[config.mk]
export PLATFORM = asap7
export DESIGN_NAME = apb_completer_regfile
export DESIGN_NICKNAME = d
export VERILOG_FILES = /design/src/rtl/apb_completer_regfile.sv
export SDC_FILE = /design/constraint.sdc
export NUM_CORES = 1
export LEC_CHECK = 0
export ABC_AREA = 1
export BUFFER_PORTS_ARGS = -buffer_cell BUFx3_ASAP7_75t_R
export CAP_MARGIN = 20
export CORE_ASPECT_RATIO = 1.4
export CORE_MARGIN = 1
export CORE_UTILIZATION = 45
export CORNER = BC
export DETAILED_ROUTE_END_ITERATION = 16
export PLACE_DENSITY = 0.69
export RECOVER_POWER = 100
export SLEW_MARGIN = 20
export SYNTH_ARGS = -nofsm -noshare
export SYNTH_HDL_FRONTEND = slang
export SYNTH_SLANG_ARGS = --single-unit
export TNS_END_PERCENT = 10
[constraint.sdc]
# times in ps, capacitances in fF
create_clock -name i_pclk -period 300 [get_ports i_pclk]
set_input_delay 45 -clock i_pclk [delete_from_list [all_inputs] [get_ports i_pclk]]
set_output_delay 45 -clock i_pclk [all_outputs]
set_load 1 [all_outputs]
[src/rtl/apb_completer_regfile.sv]
// ---------------------------------------------------------------------------
// apb_completer_regfile
// APB4 completer serving a bank of NUM_REGS word-wide registers.
// - Word-aligned from address 0.
// - The top register (index NUM_REGS-1) is a read-only ID constant.
// - Inserts WAIT_CYCLES wait states before each completion.
// - Writes honour byte strobes.
// - Illegal accesses complete with pslverr and have no side effect.
//
// Ports
//   i_pclk, i_preset_n        clock (rising edge), async active-low reset
//   i_psel, i_penable         APB select / access phase
//   i_pwrite, i_paddr         direction, byte address
//   i_pwdata, i_pstrb         write data, write byte enables
//   i_pprot                   protection; bit 0 = privileged
//   o_prdata, o_pready        registered read data, transfer complete
//   o_pslverr                 registered error, valid with o_pready
//   o_regs_flat               all register contents, reg i at [i*DW +: DW]
//
// state  | meaning
// -------+-----------------------------------------------------------
// S_IDLE | no transfer in flight; waiting for a setup cycle
// S_WAIT | counting wait states; abandons the transfer if psel drops
// S_DONE | pready/prdata/pslverr presented; write commits at this edge
// ---------------------------------------------------------------------------
module apb_completer_regfile #(
    parameter int                    DATA_WIDTH     = 32,
    parameter int                    ADDR_WIDTH     = 10,
    parameter int                    BYTES_PER_WORD = DATA_WIDTH / 8,
    parameter int                    NUM_REGS       = 16,
    parameter int                    WAIT_CYCLES    = 0,
    parameter logic [DATA_WIDTH-1:0] ID_VALUE       = 'hA5B0_0001,
    parameter bit                    PRIV_ONLY      = 1'b0
) (
    input  logic                           i_pclk,
    input  logic                           i_preset_n,
    input  logic                           i_psel,
    input  logic                           i_penable,
    input  logic                           i_pwrite,
    input  logic [ADDR_WIDTH-1:0]          i_paddr,
    input  logic [DATA_WIDTH-1:0]          i_pwdata,
    input  logic [BYTES_PER_WORD-1:0]      i_pstrb,
    input  logic [2:0]                     i_pprot,
    output logic [DATA_WIDTH-1:0]          o_prdata,
    output logic                           o_pready,
    output logic                           o_pslverr,
    output logic [NUM_REGS*DATA_WIDTH-1:0] o_regs_flat
);

    localparam int                    ADDR_LSB = $clog2(BYTES_PER_WORD);
    localparam int                    IDX_W    = $clog2(NUM_REGS);
    localparam int                    CNT_W    = 4;
    localparam logic [CNT_W-1:0]      WC_LOAD  = CNT_W'(WAIT_CYCLES);
    localparam logic [ADDR_WIDTH-1:0] LSB_MASK = ADDR_WIDTH'(BYTES_PER_WORD - 1);
    localparam logic [ADDR_WIDTH-1:0] NREGS_A  = ADDR_WIDTH'(NUM_REGS);
    localparam logic [ADDR_WIDTH-1:0] ID_IDX_A = ADDR_WIDTH'(NUM_REGS - 1);

    typedef enum logic [1:0] {S_IDLE, S_WAIT, S_DONE} state_t;

    state_t                r_state;
    state_t                w_next_state;
    logic [CNT_W-1:0]      r_wait_cnt;
    logic                  r_err;
    logic                  r_write;
    logic [IDX_W-1:0]      r_idx;
    logic [DATA_WIDTH-1:0] r_regs [NUM_REGS-1];
    logic [DATA_WIDTH-1:0] w_regs [NUM_REGS];

    logic                  w_setup;
    logic [ADDR_WIDTH-1:0] w_word_idx;
    logic                  w_err_now;
    logic                  w_err_sel;
    logic                  w_write_sel;
    logic [IDX_W-1:0]      w_idx_sel;
    logic                  w_wr_en;
    logic                  w_pready_d;
    logic                  w_pslverr_d;
    logic [DATA_WIDTH-1:0] w_prdata_d;
    logic                  w_unused_ok;

    assign w_unused_ok = ^i_pprot[2:1];

    assign w_setup    = i_psel & ~i_penable;
    assign w_word_idx = i_paddr >> ADDR_LSB;
    assign w_err_now  = ((i_paddr & LSB_MASK) != '0)
                      | (w_word_idx >= NREGS_A)
                      | (i_pwrite && (w_word_idx == ID_IDX_A))
                      | (PRIV_ONLY && !i_pprot[0]);

    // With zero wait states the completion is decided in the setup cycle
    // itself, before the decode has been latched, so use the live decode.
    assign w_err_sel   = (r_state == S_IDLE) ? w_err_now : r_err;
    assign w_write_sel = (r_state == S_IDLE) ? i_pwrite : r_write;
    assign w_idx_sel   = (r_state == S_IDLE) ? w_word_idx[IDX_W-1:0] : r_idx;

    assign w_wr_en = (r_state == S_DONE) & i_psel & i_penable & i_pwrite & ~r_err;

    // ID register is a constant, not a flop.
    for (genvar g = 0; g < NUM_REGS - 1; g++) begin : g_regs
        assign w_regs[g] = r_regs[g];
    end
    assign w_regs[NUM_REGS-1] = ID_VALUE;

    for (genvar g = 0; g < NUM_REGS; g++) begin : g_flat
        assign o_regs_flat[g*DATA_WIDTH +: DATA_WIDTH] = w_regs[g];
    end

    // State register
    always_ff @(posedge i_pclk or negedge i_preset_n) begin
        if (!i_preset_n) r_state <= S_IDLE;
        else             r_state <= w_next_state;
    end

    // Next-state logic
    always_comb begin
        w_next_state = r_state;
        case (r_state)
            S_IDLE: if (w_setup) w_next_state = (WAIT_CYCLES == 0) ? S_DONE : S_WAIT;
            S_WAIT: begin
                if (!i_psel)               w_next_state = S_IDLE;
                else if (r_wait_cnt == 1)  w_next_state = S_DONE;
            end
            S_DONE:  w_next_state = S_IDLE;
            default: w_next_state = S_IDLE;
        endcase
    end

    // Output logic, evaluated one cycle early so the outputs can be flopped
    always_comb begin
        w_pready_d  = (w_next_state == S_DONE);
        w_pslverr_d = w_pready_d & w_err_sel;
        w_prdata_d  = '0;
        if (w_pready_d && !w_err_sel && !w_write_sel) w_prdata_d = w_regs[w_idx_sel];
    end

    always_ff @(posedge i_pclk or negedge i_preset_n) begin
        if (!i_preset_n) begin
            o_pready  <= 1'b0;
            o_pslverr <= 1'b0;
            o_prdata  <= '0;
        end else begin
            o_pready  <= w_pready_d;
            o_pslverr <= w_pslverr_d;
            o_prdata  <= w_prdata_d;
        end
    end

    // Wait-state down-counter and decode capture at setup
    always_ff @(posedge i_pclk or negedge i_preset_n) begin
        if (!i_preset_n) begin
            r_wait_cnt <= '0;
            r_err      <= 1'b0;
            r_write    <= 1'b0;
            r_idx      <= '0;
        end else if (r_state == S_IDLE && w_setup) begin
            r_wait_cnt <= WC_LOAD;
            r_err      <= w_err_now;
            r_write    <= i_pwrite;
            r_idx      <= w_word_idx[IDX_W-1:0];
        end else if (r_state == S_WAIT && i_psel && r_wait_cnt != '0) begin
            r_wait_cnt <= r_wait_cnt - 1'b1;
        end
    end

    // Register bank with byte-strobe writes
    always_ff @(posedge i_pclk or negedge i_preset_n) begin
        if (!i_preset_n) begin
            for (int i = 0; i < NUM_REGS - 1; i++) r_regs[i] <= '0;
        end else if (w_wr_en) begin
            for (int i = 0; i < NUM_REGS - 1; i++) begin
                for (int b = 0; b < BYTES_PER_WORD; b++) begin
                    if (r_idx == IDX_W'(i) && i_pstrb[b]) r_regs[i][8*b +: 8] <= i_pwdata[8*b +: 8];
                end
            end
        end
    end

endmodule
* After elaboration in Yosys (flattened, before gate mapping) *
Index checks and enable logic that the tools add are counted.

storage, ports and cells
  bits in writable memories = 0
  flip-flop bits (word level) = 526
  output and inout bits = 546
  bits in latches = 0
  memories kept = 0
  logic and storage cells = 247
  bits of input ports = 54
  bits in read-only memories = 0

cells by class
  $add $sub $neg = 1
  bitwise gates (word level) = 11
  equal/unequal tests = 19
  shift operators = 0
  div/mod/pow operators = 0
  $mul = 0
  reductions and logical operators = 133
  order comparisons = 2
  mux-type cells = 13

operator list
  cell                                                                                 count
  32-bit binary-select mux with 4-bit select                                           1
  2-bit AND reduction                                                                  60
  32-bit two-way mux                                                                   3
  1-bit logical AND                                                                    66
  4-bit equality test, second input constant                                           7
  4-bit by 3-bit equality test with 1-bit output, second input constant                4
  4-bit two-way mux                                                                    3
  10-bit nonzero test                                                                  1
  4-bit by 1-bit equality test with 1-bit output, second input constant                2
  4-bit by 2-bit equality test with 1-bit output, second input constant                2
  8-bit by 4-bit equality test with 1-bit output, second input constant                1
  8-bit by 5-bit greater-or-equal comparator with 1-bit output, second input constant  1
  1-bit bitwise AND                                                                    6
  2-bit two-way mux                                                                    3
  5-bit greater-or-equal comparator, second input constant                             1
  4-bit inverter with 5-bit output                                                     1
  2-bit equality test, second input constant                                           2
  4-bit logical NOT                                                                    1
  2-bit case mux with 2 select lines                                                   1
  4-bit nonzero test                                                                   1
  4-bit by 1-bit subtractor with 4-bit output, second input constant                   1
  2-bit by 1-bit equality test with 1-bit output, second input constant                1
  1-bit logical NOT                                                                    2
  2-bit logical NOT                                                                    1
  other kinds (4)                                                                      7

* Depth between registers and ports, before layout *
Gate-level depths: netlist (run 1).

  word-level depth = 8
  mapped depth = 11
  gate-level depth less buffers = 9

* Worst setup path after synthesis (run 1) *
OpenSTA, ideal clock, no wires.

  kind = register to register
  start = register r_state[0]
  end = register r_regs (netlist bit o_regs_flat[13])
  clock period less this slack = 231.4 ps
  library setup time = 15.4 ps
  cell stages (with the launch flop) = 10
  data required time = 284.6 ps
  buffers on the path = 3
  path slack = 68.6 ps
  data arrival time = 216.0 ps
  path through = DFFASRHQNx1 -> BUFx3 -> AND4x1 -> AND3x4 -> NAND2x2 -> BUFx6f -> NOR2x1 -> BUFx6f -> NAND2x1 -> OAI21x1

on the way
  word-level cells in the longest chain between the ends = 6

ends and longest elaborated chain
  item                                  RTL line  source
  from (decl)                           60        state_t r_state;
  from (signal assigned)                111       else r_state <= w_next_state;
  2-bit equality test                   96        assign w_wr_en = (r_state == S_DONE) & i_psel & i_penable & i_pwrite & ~r_err;
  1-bit bitwise AND (4 in series)       96
  2-bit AND reduction (no source line)  -
  to (signal, indexed assignment)       172       if (r_idx == IDX_W'(i) && i_pstrb[b]) r_regs[i][8*b +: 8] <= i_pwdata[8*b +: 8];
  to (decl)                             66        logic [DATA_WIDTH-1:0] r_regs [NUM_REGS-1];

Every way passes these cells.
A chain may end at the register's enable or synchronous reset.

==> flow_summary.yaml, run 1 <==
routing:
  drc_errors: 0
  drt_iter0_markers: 565
  viasPerCell: 7.15
  wl_m3_um: 7410
  antenna_left: 0
  wl_m4_um: 1380
  m2_length_um: 4240
  first_pass_iters: 4
  finalWirelength_um: 13600
  wl_per_cell_um: 2.83
  vias: 34237
yosys:
  synth_cells: 3365
  avgSynthCellArea_sq_um: 0.136
  yosysTopAreaCell: "DFFASRHQNx1"
  synth_comb_area_leader: "compound AO/OA/AOI/OAI gates"
  ys_warn_count: 1
  yosys.area_share.xor_xnor: 0.000349
  post-synth-top-area-fraction: 0.433
  synth-compound-area-share: 0.281
  ys_seq_area_frac: 0.433
  synth.distinct_cells: 31
  yosys.area_share.adder: 0
  yosys.area_share.simple: 0.183
  ys_top_cells_by_area: "DFFASRHQNx1 (43%), OAI21x1 (18%), NAND2x1 (12%), AOI21x1 (8.8%), INVx1 (5.1%)"
  ys_ff_latch: 525
  syn-cell-area_sq_um: 459
clock_network:
  path_clk_slew_ps: 17
  cts_tree: "done"
  clock_latency_ps: 82
  cts_buffers: 27
  cts_max_level: 1
  cts_root_buffer: "BUFx8"
  cts.sinks: 525
  cts_max_path_buffers: 3
status:
  status: "finished, final reports clean"
pwr:
  leakage_nw: 369
  irDropWorstVdd_mv: 7.89
  finalPower_mw: 5.85
  power_density_mw_per_mm2: 10600
sta:
  totalNegativeSetupSlack_ps: 0
  worstMarginPinSlew_ps: 225
  max_freq_mhz: 3430
  rsz0062_at_grt: "yes"
  relSlewSlack: 0.298
  maxSlewViolCount: 0
  worst_hold_slack_ps: 6.08
  clock_skew_ps: 9.85
  fin_crit_ps: 292
  finalHoldViolCount: 0
  fin_crit_sh: 0.973
  finalSetupViolations: 0
global_routing:
  grt_pass1_wl_um: 19400
  overflow: 0
  grt_usage: 0.139
  grt_pass1_vias: 30582
  grt_max_degree: 70
final_layout:
  drive_above_1_share: 0.193
  fin_nets: 4475
  diodes: 0
  synthToLayoutAreaGrowth_pct: 19.7
  multiInputGateArea_sq_um: 214
  final_cells: 4789
  fill_cells: 5741
  seq_area_sq_um: 199
worst_setup_path:
  critPathSlowestCell: "NOR2x2"
  critical_path_required_ps: 371
  crit_type: "flip-flop to flip-flop"
  crit_fanout: 16
  worstPathArrival_ps: 363
  path_delay_family: "simple AND/OR/NAND/NOR gates"
  timing.critical_path.cells: "BUFx3 -> BUFx6f -> INVx4 -> AND3x4 -> NAND2x2 -> NOR2x2 -> NAND2x1 -> OAI21x1"
  slowest_delay_ps: 55
  worst-path-buf-inv: 3
  critPathLaunchType: "flip-flop"
  cp-end-kind: "flip-flop"
placed_design:
  place.gp.congestion: 0.588
  io_buffers: 564
  dp_cells: 4666
  dp_hpwl_um: 10500
floorplanning:
  die_x_um: 29.0
  die_area_sq_mm: 0.00115
  die_h_um: 39.8
  row_count: 139
  initial_core_util: 0.454
  core_sq_mm: 0.00101
  num_io_pins: 600
hold_path:
  holdCritPathClass: "input port to flip-flop"
run:
  max_cap_violations: 0
stage by stage:
step | cell area (sq um) | setup WS (ps) | utilization
after CTS | 548 | -1.16 | 0.542
final | 550 | 8.22 | 0.543
after detailed placement | 532 | 2.10 | 0.527
after global placement | 532 | 6.50 | 0.527
after global routing | 550 | -2.65 | 0.543
after floorplan | 483 | 68.6 | -
worst reg2reg max path: cells and delay by family (launching register included):
| family | cells | stage delay (ps) |
|---|---|---|
| buffers and inverters | 3 | 40 |
| flip-flops | 1 | 52 |
| AND/OR/NAND/NOR | 4 | 182 |
| AO/OA/AOI/OAI | 1 | 11 |
cells in the mapped netlist:
master and count:
NOR2x2 31, NAND3x1 23, INVx1 533, BUFx6f 17
INVx2 1, NOR3x1 1, BUFx4 1, AOI21x1 345
OAI21x1 710, INVx4 1, TIELOx1 1, BUFx2 192
BUFx5 1, BUFx4f 7, AOI211x1 17, NAND2x1 604
BUFx3 63, NAND2x2 8, AND3x4 1, OR3x1 1
XOR2x2 1, INVx3 1, DFFASRHQNx1 525, AO21x1 35
AND2x2 6, AND4x1 1, OA211x2 1, AND3x1 6
OR4x1 15, NOR2x1 215, TIEHIx1 1
final cells by class:
class	instances	share of cell area
Multi-Input combinational cell	2021	0.389
Tie cell	557	0.0443
Clock inverter	9	0.00183
Tap cell	348	0.0185
Timing Repair Buffer	753	0.122
Inverter	536	0.0429
Clock buffer	40	0.0189
Sequential cell	525	0.362
layout by cell type, fill, tap and decap left out:
cell type	instances
OAI21x1	710
BUFx12f	1
AND3x1	6
INVx1	531
BUFx6f	31
NAND3x2	2
NOR2x1	214
DFFASRHQNx1	525
AO21x1	35
AOI211x1	17
AND3x4	1
BUFx3	658
BUFx8	7
TIEHIx1	533
OR4x1	15
XOR2x2	1
OR3x1	1
INVx5	3
NOR3x1	1
AOI21x1	345
INVx2	1
AND4x1	1
NAND2x1	603
INVx3	6
NOR2x2	32
BUFx2	66
NAND2x2	9
INVx4	3
BUFx16f	25
CKINVDCx5p33	1
NAND3x1	21
TIELOx1	24
AND2x2	6
BUFx12	5
OA211x2	1
registers in the layout (all words and copies together) (netlist names):
| signal | cells |
|---|---|
| o_pready | 1 |
| o_pslverr | 1 |
| r_write | 1 |
| o_regs_flat | 480 |
| r_state | 1 |
| r_wait_cnt | 4 |
| r_idx | 4 |
| o_prdata | 32 |
| r_err | 1 |
timing repair:
action | CTS | global route
setup buffers | 4 | 21
endpoints found under the setup margin | 36 | 152
resized for setup | 0 | 9
pin swaps | 2 | 15
hold endpoints to repair | 312 | 0
hold buffers | 48 | 0
layer usage:
metal  global-route usage  vias up  part of all wire
M7                0.00144        -            0.0012
M6              0.0000539        4           0.00015
M5                 0.0300        6             0.038
M4                 0.0259      369              0.10
M3                  0.319     2265              0.55
M2                  0.297    19556              0.31
M1                      -    12037                 -
where the power goes:
group | leakage (nW) | internal, mW | switching [mW] | total (mW)
combinational | 292 | 0.488 | 0.904 | 1.39
clock | 10.8 | 0.991 | 0.961 | 1.95
sequential | 67.1 | 2.38 | 0.127 | 2.51
total | 369 | 3.86 | 1.99 | 5.85
worst paths after layout:
kind                                               from                      endpoint  slack [ps]  depth (start not counted)
max                                  o_pready$_DFF_PN0_  o_regs_flat[261]$_DFFE_PN0P_           8                          8
min                                            i_pwrite           r_write$_DFFE_PN0P_           6                          4
max reg2reg                          o_pready$_DFF_PN0_  o_regs_flat[261]$_DFFE_PN0P_           8                          8
min reg2reg                o_regs_flat[304]$_DFFE_PN0P_  o_regs_flat[304]$_DFFE_PN0P_          38                          1
max in group asynchronous                    i_preset_n   o_regs_flat[44]$_DFFE_PN0P_         167                          4
min in group asynchronous                    i_preset_n   o_regs_flat[32]$_DFFE_PN0P_          45                          4
cells by family (layout without fill, tap and decap cells):
group	count (synthesis)	after routing
flip-flops	525	525
AO/OA/AOI/OAI	1108	1108
AND/OR/NAND/NOR	912	912
XOR/XNOR	1	1
buffers and inverters	817	1338
other	2	557
Note: power is estimated with default switching activity, not from simulation.
==> run 2, diff against run 1 <==
- ABC_CLOCK_PERIOD_IN_PS: unset -> 300
- BUFFER_PORTS_ARGS: -buffer_cell BUFx3_ASAP7_75t_R -> -buffer_cell BUFx2_ASAP7_75t_R
==> run 2 against run 1 <==
  * The flow now finishes with violations (setup timing)
  * Hold slack lost 3.9 ps
  * Sequential share of layout area grew 0.61 points
  * Final area down 1.6%
  * Critical path depth is the same
  * Final cell count down 0.42%
==> flow_summary.yaml, run 2 (synthesized netlist as in run 1, its figures left out) <==
floorplanning:
  core_sq_mm: 0.00101
  die_area_sq_mm: 0.00115
  die_x_um: 29.0
  num_io_pins: 600
  die_h_um: 39.8
  initial_core_util: 0.454
  row_count: 139
worst_setup_path:
  worstPathArrival_ps: 367
  crit_fanout: 34
  cp-end-kind: "flip-flop"
  critical_path_required_ps: 361
  slowest_delay_ps: 63
  worst_path_most_repeated_cell: "NAND2x2"
  path_delay_family: "simple AND/OR/NAND/NOR gates"
  critPathSlowestCell: "DFFASRHQNx1"
  crit_type: "flip-flop to flip-flop"
  critPathLaunchType: "flip-flop"
  worst-path-buf-inv: 2
  timing.critical_path.cells: "NAND2x2 -> INVx4 -> NAND2x2 -> NAND2x2 -> BUFx6f -> AOI21x1 -> OAI21x1 -> AOI21x1"
sta:
  worstMarginPinSlew_ps: 248
  fin_crit_sh: 1.02
  clock_skew_ps: 14.0
  worst_hold_slack_ps: 2.16
  rsz0062_at_grt: "yes"
  maxSlewViolCount: 0
  relSlewSlack: 0.226
  totalNegativeSetupSlack_ps: -15.0
  finalSetupViolations: 7
  max_freq_mhz: 3270
  fin_crit_ps: 306
  fin_ws_ps: -5.86
  finalHoldViolCount: 0
final_layout:
  largest_reg_flops: 480
  multiInputGateArea_sq_um: 214
  fin_nets: 4453
  final_cell_mix: "OAI21x1 (710), BUFx2 (618), NAND2x1 (603)"
  fill_cells: 5817
  synthToLayoutAreaGrowth_pct: 17.7
  diodes: 0
  final_cells: 4769
  seq_area_sq_um: 199
  drive_above_1_share: 0.190
  layout_commonest_cell: "OAI21x1"
status:
  status: "finished with violations"
  violations: "setup timing"
placed_design:
  dp_hpwl_um: 10500
  place.gp.congestion: 0.608
  dp_slack_ps: 5.96
  io_buffers: 564
  dp_cells: 4677
routing:
  antenna_left: 0
  vias: 34201
  drc_errors: 0
  finalWirelength_um: 13500
  drt_iter0_markers: 502
  viasPerCell: 7.17
  first_pass_iters: 4
  wl_per_cell_um: 2.83
clock_network:
  clock_latency_ps: 85
  cts_buffers: 28
  cts_max_level: 1
  path_clk_slew_ps: 19
  cts_root_buffer: "BUFx8"
  cts_max_path_buffers: 3
  cts.sinks: 525
  cts_tree: "done"
pwr:
  irDropWorstVdd_mv: 8.51
  leakage_nw: 342
  power_density_mw_per_mm2: 10900
run:
  max_cap_violations: 0
global_routing:
  grt_max_degree: 61
  grt_pass1_wl_um: 19200
  grt_usage: 0.138
  overflow: 0
  grt_pass1_vias: 30197
hold_path:
  holdCritPathClass: "input port to flip-flop"
run 2: changes by cell type in the layout (fill, tap and decap cells not counted), sizes merged:
cell and delta:
INV -1, CKINVDC +1, BUF -20
run 2: routing by layer:
metal  vias to the layer above  wire length [um]  global-route usage  part of all wire
M1                       11995                 -                   -                 -
M2                       19574              4210               0.291              0.31
M3                        2264              7390               0.317              0.55
M4                         366              1450              0.0313              0.11
M5                           2               449              0.0269             0.033
M6                           0                 0                   0                 0
M7                           -                 0                   0                 0
run 2: cell type report:
type | count | area share
repair buffers | 730 | 0.106
inverters | 536 | 0.0436
well taps | 348 | 0.0188
clock inverters | 9 | 0.00243
multi-input cells | 2021 | 0.396
tie cells | 557 | 0.0451
clock buffers | 43 | 0.0203
flip-flops and latches | 525 | 0.368
run 2: through the flow:
step | power (mW) | area, sq um | utilization
after CTS | 5.89 | 540 | 0.534
after global routing | 6.02 | 541 | 0.535
after floorplan | 3.53 | 483 | -
after global placement | 3.88 | 525 | 0.520
final | 5.88 | 541 | 0.535
after detailed placement | 3.89 | 525 | 0.520
run 2: final timing paths:
check	from	end	slack, ps	cells after the start
min reg2reg	o_regs_flat[316]$_DFFE_PN0P_	o_regs_flat[316]$_DFFE_PN0P_	38	1
max in group asynchronous	i_preset_n	o_regs_flat[136]$_DFFE_PN0P_	142	4
max reg2reg	r_state[0]$_DFF_PN0_	o_prdata[8]$_DFF_PN0_	-6	8
min in group asynchronous	i_preset_n	o_regs_flat[423]$_DFFE_PN0P_	45	4
min	i_pwdata[29]	o_regs_flat[29]$_DFFE_PN0P_	2	3
max	r_state[0]$_DFF_PN0_	o_prdata[8]$_DFF_PN0_	-6	8
run 2: timing repair:
| item | CTS | global route |
|---|---|---|
| endpoints found under the hold margin | 128 | 0 |
| setup buffers | 0 | 6 |
| setup endpoints to repair | 0 | 152 |
| hold buffers | 34 | 0 |
| resized for setup | 0 | 5 |
run 2: worst min-delay path, delay by kind of cell:
| family | cells | cell delay, ps |
|---|---|---|
| AOI/OAI and AO/OA | 1 | 6 |
| and+or+nand+nor | 1 | 18 |
| buffers and inverters | 1 | 27 |
run 2: report_power, final:
part	internal [mW]	switching, mW
Sequential	2.38	0.130
Combinational	0.436	0.895
Clock	1.05	0.990
==> run 3, diff against run 2 <==
- TNS_END_PERCENT: 10 -> 5
==> run 3 against run 2 <==
  * Largest cell class unchanged
  * Final cell count about the same
  * Hold slack improved by 0.21 ps
  * Power about the same
  * Critical endpoint unchanged
  * Global-route usage unchanged
  * The flow still finishes with violations (setup timing)
  * Maximum frequency is 1.1% lower
  * Clock-buffer cell count did not move
  * Clock skew up 1.1 ps
==> flow_summary.yaml, run 3 (synthesized netlist as in run 1, its figures left out) <==
status:
  status: "finished with violations"
  violations: "setup timing"
placed_design:
  io_buffers: 564
  dp_cells: 4677
  place_area_sq_um: 525
  dp_slack_ps: 5.96
  place.gp.congestion: 0.608
  dp_hpwl_um: 10500
clock_network:
  cts_root_buffer: "BUFx8"
  cts_max_path_buffers: 3
  cts_max_level: 1
  path_clk_slew_ps: 19
  cts_buffers: 28
  cts.sinks: 525
  clock_latency_ps: 87
  cts_tree: "done"
worst_setup_path:
  crit_fanout: 34
  worst_path_most_repeated_cell: "NAND2x2"
  slowest_delay_ps: 63
  crit_type: "flip-flop to flip-flop"
  worst-path-buf-inv: 2
  cp-end-kind: "flip-flop"
  timing.critical_path.cells: "NAND2x2 -> INVx4 -> NAND2x2 -> NAND2x2 -> BUFx6f -> AOI21x1 -> OAI21x1 -> AOI21x1"
  critPathLaunchType: "flip-flop"
  worstPathArrival_ps: 371
  critical_path_required_ps: 362
  critPathSlowestCell: "DFFASRHQNx1"
  path_delay_family: "simple AND/OR/NAND/NOR gates"
final_layout:
  diodes: 0
  multiInputGateArea_sq_um: 214
  largest_reg_flops: 480
  synthToLayoutAreaGrowth_pct: 17.6
  drive_above_1_share: 0.189
  seq_area_sq_um: 199
  utilization: 0.534
  final_cell_mix: "OAI21x1 (710), BUFx2 (618), NAND2x1 (603)"
  fill_cells: 5819
  fin_nets: 4449
  final_cells: 4765
  design_area_sq_um: 540
  layout_commonest_cell: "OAI21x1"
hold_path:
  holdCritPathClass: "input port to flip-flop"
sta:
  fin_crit_sh: 1.03
  max_freq_mhz: 3230
  relSlewSlack: 0.242
  rsz0062_at_grt: "yes"
  worst_hold_slack_ps: 2.37
  totalNegativeSetupSlack_ps: -55.8
  finalSetupViolations: 11
  clock_skew_ps: 15.1
  finalHoldViolCount: 0
  fin_crit_ps: 309
  fin_ws_ps: -9.41
  maxSlewViolCount: 0
  worstMarginPinSlew_ps: 243
routing:
  vias: 34149
  drc_errors: 0
  finalWirelength_um: 13500
  wl_per_cell_um: 2.84
  drt_iter0_markers: 563
  first_pass_iters: 4
  viasPerCell: 7.17
  antenna_left: 0
pwr:
  finalPower_mw: 5.88
  leakage_nw: 341
  irDropWorstVdd_mv: 8.52
  power_density_mw_per_mm2: 10900
global_routing:
  grt_pass1_wl_um: 19200
  grt_max_degree: 61
  grt_usage: 0.138
  grt_pass1_vias: 30197
  overflow: 0
floorplanning:
  row_count: 139
  num_io_pins: 600
  core_sq_mm: 0.00101
  die_area_sq_mm: 0.00115
  die_h_um: 39.8
  die_x_um: 29.0
  initial_core_util: 0.454
run:
  max_cap_violations: 0
[run 3: what timing repair did]
item	CTS	global route
endpoints found under the setup margin	0	152
setup buffers	0	2
gates resized for setup	0	5
hold buffers	34	0
endpoints found under the hold margin	128	0
[run 3: path summary, 6_finish.rpt]
| path | start | end | slack [ps] | cells past startpoint |
|---|---|---|---|---|
| worst max-delay path | r_state[0]$_DFF_PN0_ | o_prdata[8]$_DFF_PN0_ | -9 | 8 |
| worst min-delay path | i_pwdata[29] | o_regs_flat[29]$_DFFE_PN0P_ | 2 | 3 |
| worst max register to register | r_state[0]$_DFF_PN0_ | o_prdata[8]$_DFF_PN0_ | -9 | 8 |
| worst min register to register | o_regs_flat[456]$_DFFE_PN0P_ | o_regs_flat[456]$_DFFE_PN0P_ | 38 | 1 |
| max in group asynchronous | i_preset_n | o_regs_flat[136]$_DFFE_PN0P_ | 148 | 4 |
| min in group asynchronous | i_preset_n | o_regs_flat[249]$_DFFE_PN0P_ | 45 | 4 |
[run 3: report_power, final]
group / internal (mW) / total (mW) / leakage [nW] / switching, mW
clock network: 1.05 / 2.04 / 11.5 / 0.991
registers: 2.38 / 2.51 / 67.1 / 0.130
logic: 0.437 / 1.33 / 263 / 0.894
[run 3: final cells by class]
type / count / share of cell area
well taps: 348 / 0.0188
multi-input cells: 2021 / 0.396
clock inverters: 9 / 0.00243
inverters: 536 / 0.0436
flip-flops and latches: 525 / 0.369
tie cells: 557 / 0.0451
repair buffers: 726 / 0.105
clock buffers: 43 / 0.0203
[run 3: worst register-to-register path, stage delays in order (launching register included)]
cell	delay, ps
DFFASRHQNx1	63
NAND2x2	37
INVx4	19
NAND2x2	20
NAND2x2	18
BUFx6f	24
AOI21x1	84
OAI21x1	14
AOI21x1	12
[run 3: routing by layer]
metal / vias up / routed length, um / global-route usage
M4: 365 / 1480 / 0.0313
M7: - / 3 / 0
M2: 19483 / 4210 / 0.291
M5: 6 / 442 / 0.0269
M1: 11987 / - / -
M3: 2304 / 7380 / 0.317
M6: 4 / 0 / 0
